### config.mk
export PLATFORM = ihp-sg13g2
export DESIGN_NAME = lc_semi_dec_pipe
export DESIGN_NICKNAME = d
export VERILOG_FILES = /design/src/rtl/lc_semi_dec_pipe.sv
export SDC_FILE = /design/constraint.sdc
export NUM_CORES = 1
export LEC_CHECK = 0
export ABC_AREA = 1
export CAP_MARGIN = 20
export CORE_MARGIN = 20
export CORE_UTILIZATION = 30
export CTS_BUF_LIST = sg13g2_buf_4
export DETAILED_ROUTE_END_ITERATION = 12
export DONT_BUFFER_PORTS = 1
export GPL_TIMING_DRIVEN = 0
export PLACE_DENSITY_LB_ADDON = 0.3
export SETUP_SLACK_MARGIN = 0.15
export SYNTH_ARGS = -nofsm -noshare
export SYNTH_HDL_FRONTEND = slang
export SYNTH_SLANG_ARGS = --single-unit
### constraint.sdc
create_clock -name clk -period 6.7 [get_ports clk]
set_clock_uncertainty 0.05 [all_clocks]
set_input_delay 1.675 -clock clk [delete_from_list [all_inputs] [get_ports clk]]
set_output_delay 1.675 -clock clk [all_outputs]
set_load 0.01 [all_outputs]
### src/rtl/lc_semi_dec_pipe.sv
// Clocked semi-decoupled four-phase latch pipeline.
// STAGES bundled-data latch stages in a chain; each stage times its bundling
// delay with a small counter, captures WIDTH bits, and handshakes four-phase on
// both sides. Occupancy and sticky protocol-error flags are reported alongside.
module lc_semi_dec_pipe #(
  parameter int WIDTH  = 32,
  parameter int STAGES = 2,
  parameter int DELAY  = 3
) (
  input  logic                          clk,
  input  logic                          rst,
  input  logic                          ri,
  output logic                          ai,
  input  logic [WIDTH-1:0]              di,
  output logic                          ro,
  input  logic                          ao,
  output logic [WIDTH-1:0]              dout,
  output logic [STAGES-1:0]             l,
  output logic [$clog2(STAGES+1)-1:0]   occ,
  output logic [1:0]                    err
);

  localparam int OW = $clog2(STAGES + 1);
  localparam int CW = (DELAY > 0) ? $clog2(DELAY + 1) : 1;
  localparam logic [CW-1:0] CNT_MAX = CW'(DELAY);

  typedef enum logic [1:0] {S_IDLE, S_WAIT, S_ACK} state_t;

  logic [STAGES-1:0] ri_s, ai_s, ro_s, ao_s, l_s, busy_s, abort_s;
  logic [WIDTH-1:0]  din_s [STAGES];
  logic [WIDTH-1:0]  q_s   [STAGES];
  logic              ao_q;

  // Chain wiring: each stage's request/data come from its predecessor,
  // its acknowledge from its successor.
  always_comb begin
    ri_s[0]  = ri;
    din_s[0] = di;
    for (int unsigned k = 1; k < STAGES; k++) begin
      ri_s[k]  = ro_s[k-1];
      din_s[k] = q_s[k-1];
    end
    ao_s[STAGES-1] = ao;
    for (int unsigned k = 0; k + 1 < STAGES; k++) begin
      ao_s[k] = ai_s[k+1];
    end
  end

  for (genvar k = 0; k < STAGES; k++) begin : g_stage
    state_t           st;
    logic [CW-1:0]    cnt;
    logic             ai_r, ro_r, l_r, busy_r;
    logic [WIDTH-1:0] q_r;
    logic             out_free, cap;

    // Out-free needs both request and acknowledge of the last token low.
    assign out_free = !ro_r && !ao_s[k];

    // Capture decision: immediate from IDLE with zero delay, else at end of WAIT.
    always_comb begin
      cap = 1'b0;
      case (st)
        S_IDLE:  cap = ri_s[k] && out_free && (DELAY == 0);
        S_WAIT:  cap = ri_s[k] && out_free && (cnt == CNT_MAX);
        default: cap = 1'b0;
      endcase
    end

    assign abort_s[k] = (st == S_WAIT) && !ri_s[k];

    // Stage controller: in-side FSM, out-side request, occupancy flag, latch.
    always_ff @(posedge clk or posedge rst) begin
      if (rst) begin
        st     <= S_IDLE;
        cnt    <= '0;
        ai_r   <= 1'b0;
        ro_r   <= 1'b0;
        l_r    <= 1'b0;
        busy_r <= 1'b0;
        q_r    <= '0;
      end else begin
        l_r <= cap;
        if (cap) begin
          q_r    <= din_s[k];
          ai_r   <= 1'b1;
          ro_r   <= 1'b1;
          busy_r <= 1'b1;
          st     <= S_ACK;
          cnt    <= '0;
        end else begin
          if (ro_r && ao_s[k]) ro_r <= 1'b0;
          if (!ro_r && !ao_s[k]) busy_r <= 1'b0;
          case (st)
            S_IDLE: if (ri_s[k] && out_free) begin
              st  <= S_WAIT;
              cnt <= CW'(1);
            end
            S_WAIT: if (!ri_s[k]) begin
              st  <= S_IDLE;
              cnt <= '0;
            end else if (cnt < CNT_MAX) begin
              cnt <= cnt + 1'b1;
            end
            S_ACK: if (!ri_s[k]) begin
              ai_r <= 1'b0;
              st   <= S_IDLE;
            end
            default: st <= S_IDLE;
          endcase
        end
      end
    end

    assign ai_s[k]   = ai_r;
    assign ro_s[k]   = ro_r;
    assign l_s[k]    = l_r;
    assign busy_s[k] = busy_r;
    assign q_s[k]    = q_r;
  end

  // Sticky protocol errors: early request withdrawal, unsolicited acknowledge.
  always_ff @(posedge clk or posedge rst) begin
    if (rst) begin
      err  <= '0;
      ao_q <= 1'b0;
    end else begin
      ao_q <= ao;
      if (|abort_s) err[0] <= 1'b1;
      if (ao && !ro_s[STAGES-1] && !ao_q) err[1] <= 1'b1;
    end
  end

  // Occupancy: stages whose token has not finished its out-side handshake.
  always_comb begin
    occ = '0;
    for (int unsigned k = 0; k < STAGES; k++) begin
      occ = occ + OW'(busy_s[k]);
    end
  end

  assign ai   = ai_s[0];
  assign ro   = ro_s[STAGES-1];
  assign dout = q_s[STAGES-1];
  assign l    = l_s;

endmodule

[Yosys cells after proc, flatten, opt, wreduce, memory -nomap -nowiden]
Cells that the tools add are included.
Word-level totals
  register bits after elaboration: 83
  input bits: 36
  output and inout bits: 40
Operators by class
  add/sub/neg operators: 3
  order comparisons: 2
  equal/unequal tests: 14
  multiplexer cells: 32
  reduce and logical (&&, ||, !) cells: 37
Operator list (count)
  $mux 2: 12
  $mux 1: 16
  $pmux 2 s2: 4
  $logic_and 1x1->1: 12
  $reduce_bool 2->1: 6
  $eq 2x2->1 const B: 4
  $ne 4x3->1 const B: 2
  $reduce_and 2->1: 4
  $logic_not 1->1: 6
  $ne 3x2->1 const B: 2
  $ne 3x3->1 const B: 2
  $reduce_and 3->1: 2
  $reduce_bool 3->1: 2
  $reduce_or 2->1: 3
  $add 2x1->2 const B: 2
  $eq 2x1->1 const B: 2
  $logic_not 2->1: 2
  $lt 2x2->1 const B: 2
  $ne 2x1->1 const B: 2
  $add 1x1->2: 1

[Depth between registers and ports, before layout]
Gate-level depths: netlist of run 1.
  word-level depth: 7
  gate-level depth with buffers: 8
  mapped depth without buffers: 7

[Worst setup path after synthesis of run 1]
Ideal clock, no wire load.
  path kind: in2reg
  start point: in ao
  end point: reg g_stage[1].st[0]
  data arrival time: 2.128 ns
  setup slack: 4.399 ns
  stages: 8
  path buffers: 2
  cell sequence: nor2_2 > nand2_2 > inv_1 > nand2_2 > buf_8 > buf_8 > nand3_1 > o21ai_1
On the way
  word-level cells in the longest chain between the ends: 7
  elaborated cells between the ends (all ways): 9
  those cells by class: eq/ne: 2; mux: 2; reduce/logical: 5
Ends and longest elaborated chain
  from (decl): line 16  | input logic ao,
  $logic_not 1->1 (*): line 57  | assign out_free = !ro_r && !ao_s[k];
  $logic_and 1x1->1 (*): line 57
  $logic_and 1x1->1 (*): line 64, 94
  $logic_and 1x1->1: line 64  | S_WAIT: cap = ri_s[k] && out_free && (cnt == CNT_MAX);
  $mux 1: line 62  | case (st)
  $ne 3x3->1 (no line) or $ne 3x2->1 (tied branches)
  $reduce_and 2->1 (no line)
  to (signal assigned): line 74  | st <= S_IDLE;
  to (signal assigned): line 88  | st <= S_ACK;
  to (signal assigned): line 95  | st <= S_WAIT;
  to (decl): line 50  | state_t st;
Every way passes the cells marked *; elsewhere a longest branch is shown, timed or not.
A chain may end at the register's enable or synchronous reset.

[Final worst setup path of run 1]
  start point: reg g_stage[0].busy_r
  end point: out occ[0]
On the way
  word-level cells in the longest chain between the ends: 1
Ends and longest elaborated chain
  from (decl): line 52  | logic ai_r, ro_r, l_r, busy_r;
  from (signal assigned): line 79  | busy_r <= 1'b0;
  from (signal assigned): line 87  | busy_r <= 1'b1;
  from (signal assigned): line 92  | if (!ro_r && !ao_s[k]) busy_r <= 1'b0;
  $add 1x1->2: line 137  | occ = occ + OW'(busy_s[k]);
  to (decl): line 19  | output logic [$clog2(STAGES+1)-1:0] occ,
Every way passes these cells.

==> qor_table.md, run 1 <==
| Result | Reported | Unit |
|:---|:---|:---|
| Total CTS buffers | 17 | - |
| Setup repair after global routing missed its margin | no | - |
| Failing checks | max-fanout violations | - |
| # resized after CTS | 0 | - |
| Library cell with the largest summed area after synthesis | dfrbpq_1 | - |
| Remaining antenna violation count | 0 | - |
| Core box area | 0.0210 | mm^2 |
| Startpoint class of the critical path | flip-flop | - |
| Count of TritonRoute iterations in the first routing pass | 4 | - |
| Worst setup path startpoint | g_stage[0].busy_r$_DFFE_PP0P_ | - |
| Yosys Warn Count | 1 | - |
| Share of the clock period used by the worst path | 35.9 | % |
| Vias | 2,275 | - |
| Cell count after synthesis | 334 | - |
| Post-synth top cells | 83 x dfrbpq_1, 49 x nand2_1, 45 x o21ai_1 | - |
| Leading post-synthesis cells by cell area | dfrbpq_1 63%, o21ai_1 6.3%, nand2_1 5.5% | - |
| Result of the run | finished with violations | - |
| Hold Crit Start | g_stage[0].q_r[31]$_DFFE_PP0P_ | - |
| I/O Pins | 76 | - |
| Placement-stage worst setup slack | 4.02 | ns |
| Largest family of logic cells by synthesized area | simple AND/OR/NAND/NOR gates | - |
| Endpoint arrival time on the critical path | 0.68 | ns |
| Share of synthesized area spent on multiplexers | 0 | % |
| Final max-slew violation count | 0 | - |
| Setup Fix Bufs, Post-CTS | 0 | - |
| Placed inst area | 0.00665 | mm^2 |
| Clock input transition at the sequential cells of the worst setup and hold paths | 0.05 | ns |
| Final setup viols | 0 | - |
| Tapcell Cnt | 0 | - |
| Weighted congestion at the end of routability-driven global placement | 0.508 | - |
| Number of hold buffers added after cts | 0 | - |
| Via/cell ratio | 5.80 | - |
| CTS tree | built | - |
| Lkg Pwr | 913 | nW |
| Number of different library cells in the post-synthesis netlist | 20 | - |
| Sink count of the clock tree | 83 | - |
| Die area | 0.0348 | mm^2 |
| Syn_nets | 370 | - |
| Number of global-route vias before repair | 2,450 | - |
| DRC violation total after the first TritonRoute iteration | 77 | - |
| Layout fillers | 1,357 | - |
| Critical path class | flip-flop to output port | - |
| Area of the mapped netlist | 0.00645 | mm^2 |
| Number of max-fanout violations in the final report | 1 | - |
| Area share of the largest cell type after synthesis | 63.1 | % |
| Worst ir drop on vdd | 1.47 | mV |
| Data required time of the critical path | 4.97 | ns |
| XOR/XNOR share of the synthesized area | 0.225 | % |
| Overall overflow remaining after global route | 0 | - |
| Net count of the finished layout | 417 | - |
| Power density relative to cell area | 187 | mW/mm^2 |
| Max H-tree Level | 4 | - |
| Root Buffer Master | buf_4 | - |
| Most instantiated flip-flop cell in the synthesis netlist | dfrbpq_1 | - |
| Reg-to-Reg Start | g_stage[0].ro_r$_DFFE_PP0P_ | - |
| Hold Vio Cnt, Final | 0 | - |
| Buffers and inverters on the worst path | 0 | - |
| Fin area | 0.00697 | mm^2 |
| Hpwl dp | 9890 | um |
| Chip Width | 187 | um |
| Worst Hold Class | flip-flop to flip-flop | - |
| Maximum number of pins on one net before global-route repair | 17 | - |
| Share of final-layout standard cells stronger than drive strength 1 | 19.1 | % |
| Share of synthesized area occupied by flip-flops and latches | 63.1 | % |
| R2R Setup Slk | 5.47 | ns |
| GRT Total Usage | 5.19 | % |
| Crit-path leading delay family | flip-flops | - |
| Area growth from synthesis to layout | 8.08 | % |
| Average wire length per cell after detail routing | 32.2 | um |
| Mean instance size in the synthesized netlist | 19.3 | um^2 |
| Max-cap violations | 0 | - |
| Slew margin rel. | 89.2 | % |
| Period minus WS final | 2.41 | ns |
| Port bufs | 0 | - |
| Slowest cell on the critical path | dfrbpq_1 | - |
| Synthesis-stage register bit count | 83 | - |
| Number of antenna repair diodes | 0 | - |
| Simple-gate share of the synthesized area | 14.7 | % |
| Clock Tree Buf Depth | 2 | - |
| Latest clock arrival within the worst-skew pair | 0.30 | ns |
| Initial core utilization | 30.7 | % |
| Die extent in y | 187 | um |
| Most repeated cell in the gate-level netlist after synthesis | dfrbpq_1 | - |
| Compound-cell area share of the yosys netlist | 11.1 | % |
| DRC viols | 0 | - |
| Fin Setup TNS | 0 | ns |
| Total length of routed wires | 12,600 | um |
| Cells along the critical path | xor2_1 | - |
| Cell Rows | 38 | - |
| First-pass GRT wire length | 18,800 | um |
| Timing-limited maximum frequency | 416 | MHz |
| Number of antenna violations at the first check in global routing | 0 | - |
| Slowest stage delay, CP | 0.21 | ns |
| CP max FO | 3 | - |
| Worst setup EP type | output port | - |
| Final setup slack of the worst path | 4.29 | ns |
| Slew of the pin with the lowest slew margin | 0.272 | ns |
==> report_power, final <==
| group | switching, mW | internal [mW] |
|---|---|---|
| logic | 0.0921 | 0.0657 |
| clock network | 0.119 | 0.0984 |
| registers | 0.0628 | 0.861 |
==> state kept, by name, indices dropped and copies added (netlist names) <==
name and count:
ai 1, ao_q 1, dout 32, err 2, g_stage.ai_r 1, g_stage.busy_r 2, g_stage.cnt 4, g_stage.l_r 2
g_stage.q_r 32, g_stage.ro_r 1, g_stage.st 4, ro 1
==> path summary, 6_finish.rpt <==
kind / endpoint / cells past startpoint
max: occ[0] / 1
min: g_stage[0].q_r[31]$_DFFE_PP0P_ / 2
max reg2reg: g_stage[0].st[0]$_DFFE_PP0P_ / 9
min reg2reg: g_stage[0].q_r[31]$_DFFE_PP0P_ / 2
max in group asynchronous: dout[11]$_DFFE_PP0P_ / 4
min in group asynchronous: g_stage[1].cnt[1]$_DFFE_PP0P_ / 2
==> through the flow <==
step / std cells / utilization (%) / hold WS, ns / total power, mW
2_1_floorplan: 334 / - / 0.220 / 1.04
3_3_place_gp: 334 / 30.7 / 0.230 / 1.09
3_5_place_dp: 362 / 31.6 / 0.234 / 1.10
4_1_cts: 392 / 33.1 / 0.248 / 1.31
5_1_grt: 392 / 33.1 / 0.260 / 1.37
6_report: 392 / 33.1 / 0.244 / 1.30
==> layout make-up <==
class | count | area (um^2) | area share, %
clock inverters | 13 | 70.8 | 1.02
inverters | 47 | 265 | 3.80
flip-flops and latches | 83 | 4070 | 58.4
repair buffers | 28 | 203 | 2.92
clock buffers | 17 | 247 | 3.54
multi-input cells | 186 | 1680 | 24.1
plain buffers | 18 | 435 | 6.25
==> routing by layer <==
| layer | track usage, % | vias up | routed length [um] |
|---|---|---|---|
| Metal1 | - | 1236 | - |
| Metal4 | 0 | 0 | 24 |
| Metal2 | 12.4 | 1031 | 6750 |
| Metal3 | 8.74 | 8 | 5830 |
| Metal5 | 0 | - | 0 |
==> cell families after synthesis <==
logic type      Yosys count
simple gates            107
flops                    83
compound gates           78
buf+inv                  65
xor+xnor                  1
==> cells in the final DEF, fill, tap and decap left out <==
master and count:
inv_1 57, nor2_1 5, a21oi_1 31, nand2_1 49, xor2_1 1, buf_16 2, nand3_1 8, a21oi_2 2
or2_1 2, dfrbpq_1 83, inv_4 1, buf_4 17, o21ai_1 45, buf_1 30, buf_8 14, inv_2 2
nand4_1 2, nand3b_1 1, nand2_2 6, nor2_2 31, nand2b_1 3
No activity file was read; power rests on OpenSTA's default activity.
==> inputs of run 2 (changes only) <==
==> constraint.sdc (replaced) <==
create_clock -name clk -period 2.37 [get_ports clk]
set_clock_uncertainty 0.05 [all_clocks]
set_input_delay 0.5925 -clock clk [delete_from_list [all_inputs] [get_ports clk]]
set_output_delay 0.5925 -clock clk [all_outputs]
set_load 0.01 [all_outputs]
==> run 2 against run 1 <==
  * The flow still finishes with violations (max-fanout violations)
  * Sequential share of layout area fell by 0.076 points
  * Core utilization is essentially flat
  * Cell count grew 0.26%
  * First-iteration DRC count shrank 25%
  * Critical endpoint unchanged
  * Largest cell class unchanged
  * Largest power group unchanged
==> qor_table.md, run 2 (synthesized netlist as in run 1, its figures left out) <==
| Result | Reported | Unit | vs previous |
|:---|:---|:---|:---|
| Hold Path Depth | 2 | - | unchanged |
| Overall overflow remaining after global route | 0 | - | unchanged |
| GRT Total Usage | 5.15 | % | -0.037 points |
| Net count of the finished layout | 418 | - | +0.24% |
| Most frequent standard cell in the layout excluding fill and tap cells | dfrbpq_1 | - |  |
| CP max FO | 3 | - | unchanged |
| Number of antenna repair diodes | 0 | - | unchanged |
| DRC violation total after the first TritonRoute iteration | 58 | - | -25% |
| Total CTS buffers | 17 | - | unchanged |
| Final setup viols | 0 | - | unchanged |
| # resized after CTS | 0 | - | unchanged |
| Placement-stage worst setup slack | 0.718 | ns | -3.30 ns |
| Sum of Metal4 wire segment lengths after detailed routing | 43 | um | +79% |
| Cells along the critical path | xor2_1 | - |  |
| Clock share of power | 17.0 | % | +0.2 points |
| Failing checks | max-fanout violations | - |  |
| Metal3 wire len | 5820 | um | about the same |
| Cell count of the worst reg-to-reg path | 9 | - | unchanged |
| Sink count of the clock tree | 83 | - | unchanged |
| Slowest cell on the critical path | dfrbpq_1 | - |  |
| Number of hold buffers added after cts | 0 | - | unchanged |
| Overall power | 3.68 | mW | +180% |
| Weighted congestion at the end of routability-driven global placement | 0.503 | - | -0.93% |
| Tapcell Cnt | 0 | - | unchanged |
| Final setup slack of the worst path | 1.02 | ns | -3.27 ns |
| Latest clock arrival within the worst-skew pair | 0.30 | ns | about the same |
| Part of the total power dissipated in combinational logic | 12.1 | % | about the same |
| Total length of routed wires | 12,500 | um | -0.68% |
| Hold Crit Start | g_stage[0].q_r[6]$_DFFE_PP0P_ | - |  |
| Reported net switching power | 778 | uW | +180% |
| Slew margin rel. | 89.5 | % | +0.34 points |
| Result of the run | finished with violations | - |  |
| Worst ir drop on vdd | 2.43 | mV | +65% |
| Lkg Pwr | 911 | nW | -0.28% |
| Number of global-route vias before repair | 2,458 | - | +0.33% |
| R2R Setup Slk | 1.13 | ns | -4.34 ns |
| Clock input transition at the sequential cells of the worst setup and hold paths | 0.05 | ns | about the same |
| Hold Vio Cnt, Final | 0 | - | unchanged |
| Max H-tree Level | 4 | - | unchanged |
| Slowest stage delay, CP | 0.22 | ns | about the same |
| Critical path class | flip-flop to output port | - |  |
| Endpoint arrival time on the critical path | 0.71 | ns | +0.03 ns |
| Port bufs | 0 | - | unchanged |
| Slew of the pin with the lowest slew margin | 0.263 | ns | -0.00851 ns |
| DRC viols | 0 | - | unchanged |
| Initial core utilization | 30.7 | % | unchanged |
| CTS tree | built | - |  |
| Worst reg2reg path endpoint | g_stage[0].q_r[0]$_DFFE_PP0P_ | - |  |
| Maximum number of pins on one net before global-route repair | 17 | - | unchanged |
| Worst Hold Class | flip-flop to flip-flop | - |  |
| Sw Ratio | 21.2 | % | +0.11 points |
| Reg-to-Reg Start | g_stage[0].ro_r$_DFFE_PP0P_ | - |  |
| Layout fillers | 1,365 | - | +0.59% |
| Leading cell types in the layout, fill and taps excluded | 83 x dfrbpq_1, 56 x inv_1, 49 x nand2_1, 45 x o21ai_1 | - |  |
| Area growth from synthesis to layout | 8.22 | % |  |
| Routed length on Metal2 | 6650 | um | -1.5% |
| Timing-limited maximum frequency | 741 | MHz |  |
| Count of TritonRoute iterations in the first routing pass | 4 | - | unchanged |
| Crit-path leading delay family | flip-flops | - |  |
| Area taken by flip-flops and latches | 0.00407 | mm^2 | unchanged |
| Share of final-layout standard cells stronger than drive strength 1 | 19.3 | % | +0.21 points |
| Crit path depth | 1 | - | unchanged |
| Cell-internal power | 2.90 | mW | +180% |
| Final max-slew violation count | 0 | - | unchanged |
| Clock Tree Buf Depth | 2 | - | unchanged |
| Fin util | 33.2 | % | +0.043 points |
| Power density relative to cell area | 527 | mW/mm^2 | +180% |
| Chip Width | 187 | um | unchanged |
| Number of max-fanout violations in the final report | 1 | - | unchanged |
| Worst hold slack after final layout | 0.245 | ns | +0.000820 ns |
| Die area | 0.0348 | mm^2 | unchanged |
| Max-cap violations | 0 | - | unchanged |
| Via/cell ratio | 5.76 | - | -0.74% |
| Setup Fix Bufs, Post-CTS | 0 | - | unchanged |
| Fin Setup TNS | 0 | ns | unchanged |
| End of the worst hold path | g_stage[0].q_r[6]$_DFFE_PP0P_ | - |  |
| Data required time of the critical path | 1.73 | ns | -3.24 ns |
| Die extent in y | 187 | um | unchanged |
| Share of the clock period used by the worst path | 56.9 | % |  |
| Startpoint class of the critical path | flip-flop | - |  |
| First-pass GRT wire length | 18,700 | um | -0.61% |
| Core box area | 0.0210 | mm^2 | unchanged |
| Cell Rows | 38 | - | unchanged |
| Period minus WS final | 1.35 | ns |  |
| Sequential Power Share | 71.0 | % | about the same |
| Remaining antenna violation count | 0 | - | unchanged |
| Number of antenna violations at the first check in global routing | 0 | - | unchanged |
| Area used by multi-input combinational logic | 0.00168 | mm^2 | unchanged |
| I/O Pins | 76 | - | unchanged |
| Root Buffer Master | buf_4 | - |  |
| Setup repair after global routing missed its margin | no | - |  |
| Hpwl dp | 9820 | um | -0.70% |
| Worst setup EP type | output port | - |  |
| Average wire length per cell after detail routing | 31.9 | um | -0.94% |
| Vias | 2,264 | - | -0.48% |
| Buffers and inverters on the worst path | 0 | - | unchanged |
## run 2: changes by cell type in the layout (fill, tap and decap cells not counted), sizes merged
cell and change:
buf +1
## run 2: worst max-delay path by stage
stage | to | slack [ns] | start
floorplan | ai$_DFFE_PP0P_ | 0.80 | rst
global placement | g_stage[0].q_r[2]$_DFFE_PP0P_ | 0.46 | rst
detailed placement | g_stage[0].q_r[20]$_DFFE_PP0P_ | 0.72 | rst
CTS | occ[0] | 0.99 | g_stage[0].busy_r$_DFFE_PP0P_
global route | occ[0] | 0.93 | g_stage[0].busy_r$_DFFE_PP0P_
finish | occ[0] | 1.02 | g_stage[0].busy_r$_DFFE_PP0P_
## run 2: cell type report
cell class	count	share of cell area (%)
Buffer	18	6.24
Multi-Input combinational cell	186	24.1
Inverter	47	3.82
Clock inverter	13	1.01
Timing Repair Buffer	29	3.02
Clock buffer	17	3.54
Sequential cell	83	58.3
## run 2: per-layer routing
metal / vias up / GRT usage, % / share of wire, %
Metal2: 1014 / 12.2 / 53
Metal4: 0 / 0 / 0.34
Metal1: 1235 / - / -
Metal5: - / 0 / 0
Metal3: 15 / 8.78 / 47
## run 2: stage by stage
step / cells / area (um^2)
detailed placement: 363 / 6660
global placement: 334 / 6450
floorplan: 334 / 6450
global route: 393 / 6980
finish: 393 / 6980
CTS: 393 / 6980
## run 2: worst min-delay path, delay by kind of cell (launching register included)
kind | cells | cell delay (ns)
buffers and inverters | 1 | 0.04
AOI/OAI and AO/OA | 1 | 0.05
DFF | 1 | 0.17
## run 2: power groups by stage
stage                     sequential [mW]  combinational, mW  clock [mW]
after floorplan                      2.59              0.357           0
after global placement               2.65              0.422           0
after detailed placement             2.65              0.449           0
after CTS                            2.62              0.453       0.650
after global routing                 2.64              0.516       0.708
final                                2.61              0.444       0.624
==> inputs of run 3 (changes only) <==
==> constraint.sdc (replaced) <==
create_clock -name clk -period 1.1 [get_ports clk]
set_clock_uncertainty 0.05 [all_clocks]
set_input_delay 0.275 -clock clk [delete_from_list [all_inputs] [get_ports clk]]
set_output_delay 0.275 -clock clk [all_outputs]
set_load 0.01 [all_outputs]
==> run 3 against run 2 <==
  * Register-to-register slack worse by 1.0 ns
  * Non-clock buffer count up 62
  * Critical path depth up 9
  * Combinational power rose to 3.2 times the previous value
  * Clock power up 110%
  * Global-route usage up 0.30 points
  * Critical endpoint is now g_stage[0].cnt[1]$_DFFE_PP0P_
  * Die area unchanged
  * Power up 130%
  * Flip-flop and latch count unchanged
  * Largest power group unchanged
  * The run still ends with max-fanout violations unresolved
==> qor_table.md, run 3 (synthesized netlist as in run 1, its figures left out) <==
| Result | Reported | Unit | vs previous |
|:---|:---|:---|:---|
| Result of the run | finished with violations | - |  |
| Failing checks | max-fanout violations | - |  |
| Overall overflow remaining after global route | 0 | - | unchanged |
| Layout fillers | 1,234 | - | -9.6% |
| Worst setup EP type | flip-flop | - |  |
| Buffers and inverters on the worst path | 4 | - | +4 |
| Final max-slew violation count | 0 | - | unchanged |
| Number of antenna violations at the first check in global routing | 0 | - | unchanged |
| Total length of routed wires | 13,600 | um | +8.9% |
| Most frequent standard cell in the layout excluding fill and tap cells | dfrbpq_1 | - |  |
| Maximum number of pins on one net before global-route repair | 17 | - | unchanged |
| DRC violation total after the first TritonRoute iteration | 93 | - | +60% |
| Cells along the critical path | nor2_2, nand2_2, buf_1, buf_1, buf_1, buf_1, nand3_1, nand2_1, nand2_1, nand2_1 | - |  |
| Clock share of power | 15.9 | % | -1.1 points |
| Fin area | 0.00899 | mm^2 | +29% |
| DRC viols | 0 | - | unchanged |
| Root Buffer Master | buf_4 | - |  |
| Latest clock arrival within the worst-skew pair | 0.31 | ns | about the same |
| Sink count of the clock tree | 83 | - | unchanged |
| GRT Total Usage | 5.45 | % | +0.30 points |
| Cell occurring most often along the worst timing path | buf_1 | - |  |
| Cell Rows | 38 | - | unchanged |
| Net count of the finished layout | 480 | - | +15% |
| Leading cell types in the layout, fill and taps excluded | 75 x dfrbpq_1, 52 x inv_1, 45 x o21ai_1, 36 x nor2_2, 34 x buf_16 | - |  |
| Hpwl dp | 9780 | um | -0.37% |
| Sequential Power Share | 67.3 | % | -3.7 points |
| Remaining antenna violation count | 0 | - | unchanged |
| Crit-path leading delay family | simple AND/OR/NAND/NOR gates | - |  |
| Clock Tree Buf Depth | 2 | - | unchanged |
| Average wire length per cell after detail routing | 30.0 | um | -5.9% |
| Number of global-route vias before repair | 2,648 | - | +7.7% |
| Hold Vio Cnt, Final | 0 | - | unchanged |
| Chip Width | 187 | um | unchanged |
| Clock input transition at the sequential cells of the worst setup and hold paths | 0.05 | ns | about the same |
| Fin Setup TNS | 0 | ns | unchanged |
| Reported net switching power | 1.82 | mW | +130% |
| Max-cap violations | 0 | - | unchanged |
| Worst ir drop on vdd | 8.85 | mV | +260% |
| Tapcell Cnt | 0 | - | unchanged |
| Part of the total power dissipated in combinational logic | 16.8 | % | +4.7 points |
| Core box area | 0.0210 | mm^2 | unchanged |
| Startpoint class of the critical path | flip-flop | - |  |
| Final setup viols | 0 | - | unchanged |
| CP max FO | 3 | - | unchanged |
| Share of final-layout standard cells stronger than drive strength 1 | 34.1 | % | +15 points |
| Number of max-fanout violations in the final report | 1 | - | unchanged |
| Via/cell ratio | 5.50 | - | -4.6% |
| Timing-limited maximum frequency | 991 | MHz |  |
| Weighted congestion at the end of routability-driven global placement | 0.503 | - | about the same |
| Worst Hold Class | input port to flip-flop | - |  |
| Number of antenna repair diodes | 0 | - | unchanged |
| Slew margin rel. | 89.8 | % | +0.32 points |
| I/O Pins | 76 | - | unchanged |
| Cell-internal power | 6.59 | mW | +130% |
| Die extent in y | 187 | um | unchanged |
| Slowest cell on the critical path | dfrbpq_2 | - |  |
| Total CTS buffers | 17 | - | unchanged |
| Setup repair after global routing missed its margin | yes | - |  |
| Power density relative to cell area | 936 | mW/mm^2 | +77% |
| Data required time of the critical path | 1.23 | ns | -0.50 ns |
| Critical path class | flip-flop to flip-flop | - |  |
| Slowest stage delay, CP | 0.21 | ns | about the same |
| Port bufs | 0 | - | unchanged |
| Initial core utilization | 30.7 | % | unchanged |
| Period minus WS final | 1.01 | ns |  |
| Vias | 2,501 | - | +10% |
| Placed inst area | 0.00665 | mm^2 | -0.16% |
| Lkg Pwr | 833 | nW | -8.5% |
| Endpoint arrival time on the critical path | 1.14 | ns | +0.43 ns |
| First-pass GRT wire length | 19,900 | um | +6.4% |
| Sum of Metal4 wire segment lengths after detailed routing | 66 | um | +53% |
| Share of the clock period used by the worst path | 91.7 | % |  |
| Routed length on Metal2 | 7650 | um | +15% |
| Metal3 wire len | 5920 | um | +1.6% |
| Sw Ratio | 21.6 | % | +0.48 points |
| Die area | 0.0348 | mm^2 | unchanged |
| Count of TritonRoute iterations in the first routing pass | 4 | - | unchanged |
| Area growth from synthesis to layout | 39.4 | % |  |
| CTS tree | built | - |  |
| Max H-tree Level | 4 | - | unchanged |
| Slew of the pin with the lowest slew margin | 0.255 | ns | -0.00791 ns |
==> run 3: routing by layer <==
layer / GRT usage (%) / part of all wire (%) / vias to the layer above
Metal1: - / - / 1364
Metal2: 13.4 / 56 / 1123
Metal3: 8.87 / 43 / 14
Metal4: 0 / 0.48 / 0
Metal5: 0 / 0 / -
==> run 3: repair_timing <==
| action | 4_1_cts | 5_1_grt |
|---|---|---|
| endpoints found under the hold margin | 8 | 26 |
| setup buffers | 23 | 8 |
| setup endpoints to repair | 82 | 84 |
| hold buffers | 7 | 26 |
| pin swaps | 11 | 14 |
| resized for setup | 106 | 34 |
| gates cloned | 0 | 0 |
==> run 3: area by class of cell <==
class / count / area (um^2) / share of cell area, %
Timing Repair Buffer: 91 / 1740 / 19.3
Multi-Input combinational cell: 186 / 1820 / 20.3
Clock inverter: 13 / 70.8 / 0.787
Sequential cell: 83 / 4080 / 45.4
Inverter: 47 / 285 / 3.17
Buffer: 18 / 744 / 8.28
Clock buffer: 17 / 247 / 2.75
==> run 3: path summary, 6_finish.rpt <==
check	cells past startpoint	to	from	slack, ns
setup / recovery	10	g_stage[0].cnt[1]$_DFFE_PP0P_	g_stage[0].ro_r$_DFFE_PP0P_	0.09
hold / removal	2	err[1]$_DFFE_PP0P_	ao	0.03
setup reg to reg	10	g_stage[0].cnt[1]$_DFFE_PP0P_	g_stage[0].ro_r$_DFFE_PP0P_	0.09
hold reg to reg	2	g_stage[0].q_r[0]$_DFFE_PP0P_	g_stage[0].q_r[0]$_DFFE_PP0P_	0.25
max in group asynchronous	4	dout[7]$_DFFE_PP0P_	rst	0.25
min in group asynchronous	2	g_stage[0].q_r[6]$_DFFE_PP0P_	rst	0.18
==> run 3: worst reg2reg max path, stage by stage, from the launching register on <==
cell	delay (ns)
dfrbpq_2	0.21
nor2_2	0.05
nand2_2	0.04
buf_1	0.06
buf_1	0.07
buf_1	0.07
buf_1	0.07
nand3_1	0.11
nand2_1	0.07
nand2_1	0.05
nand2_1	0.03
==> run 3: stage by stage <==
step	power [mW]	util (%)	hold slack (ns)	setup WS, ns	std cells
floorplan	6.34	-	0.220	0.199	334
global placement	6.61	30.7	0.229	0.0211	334
detailed placement	6.68	31.6	0.234	-0.208	361
CTS	8.34	39.2	0.0000792	0.0747	421
global route	8.84	42.7	0.000161	0.0195	455
finish	8.41	42.7	0.0312	0.0911	455
==> run 3: power by group through the flow <==
| stage | Clock (mW) | Sequential (mW) | Combinational (mW) |
|---|---|---|---|
| 3_5_place_dp | 0 | 5.71 | 0.975 |
| 4_1_cts | 1.38 | 5.67 | 1.30 |
| 3_3_place_gp | 0 | 5.70 | 0.915 |
| 2_1_floorplan | 0 | 5.58 | 0.768 |
| 6_report | 1.34 | 5.66 | 1.41 |
| 5_1_grt | 1.52 | 5.73 | 1.59 |
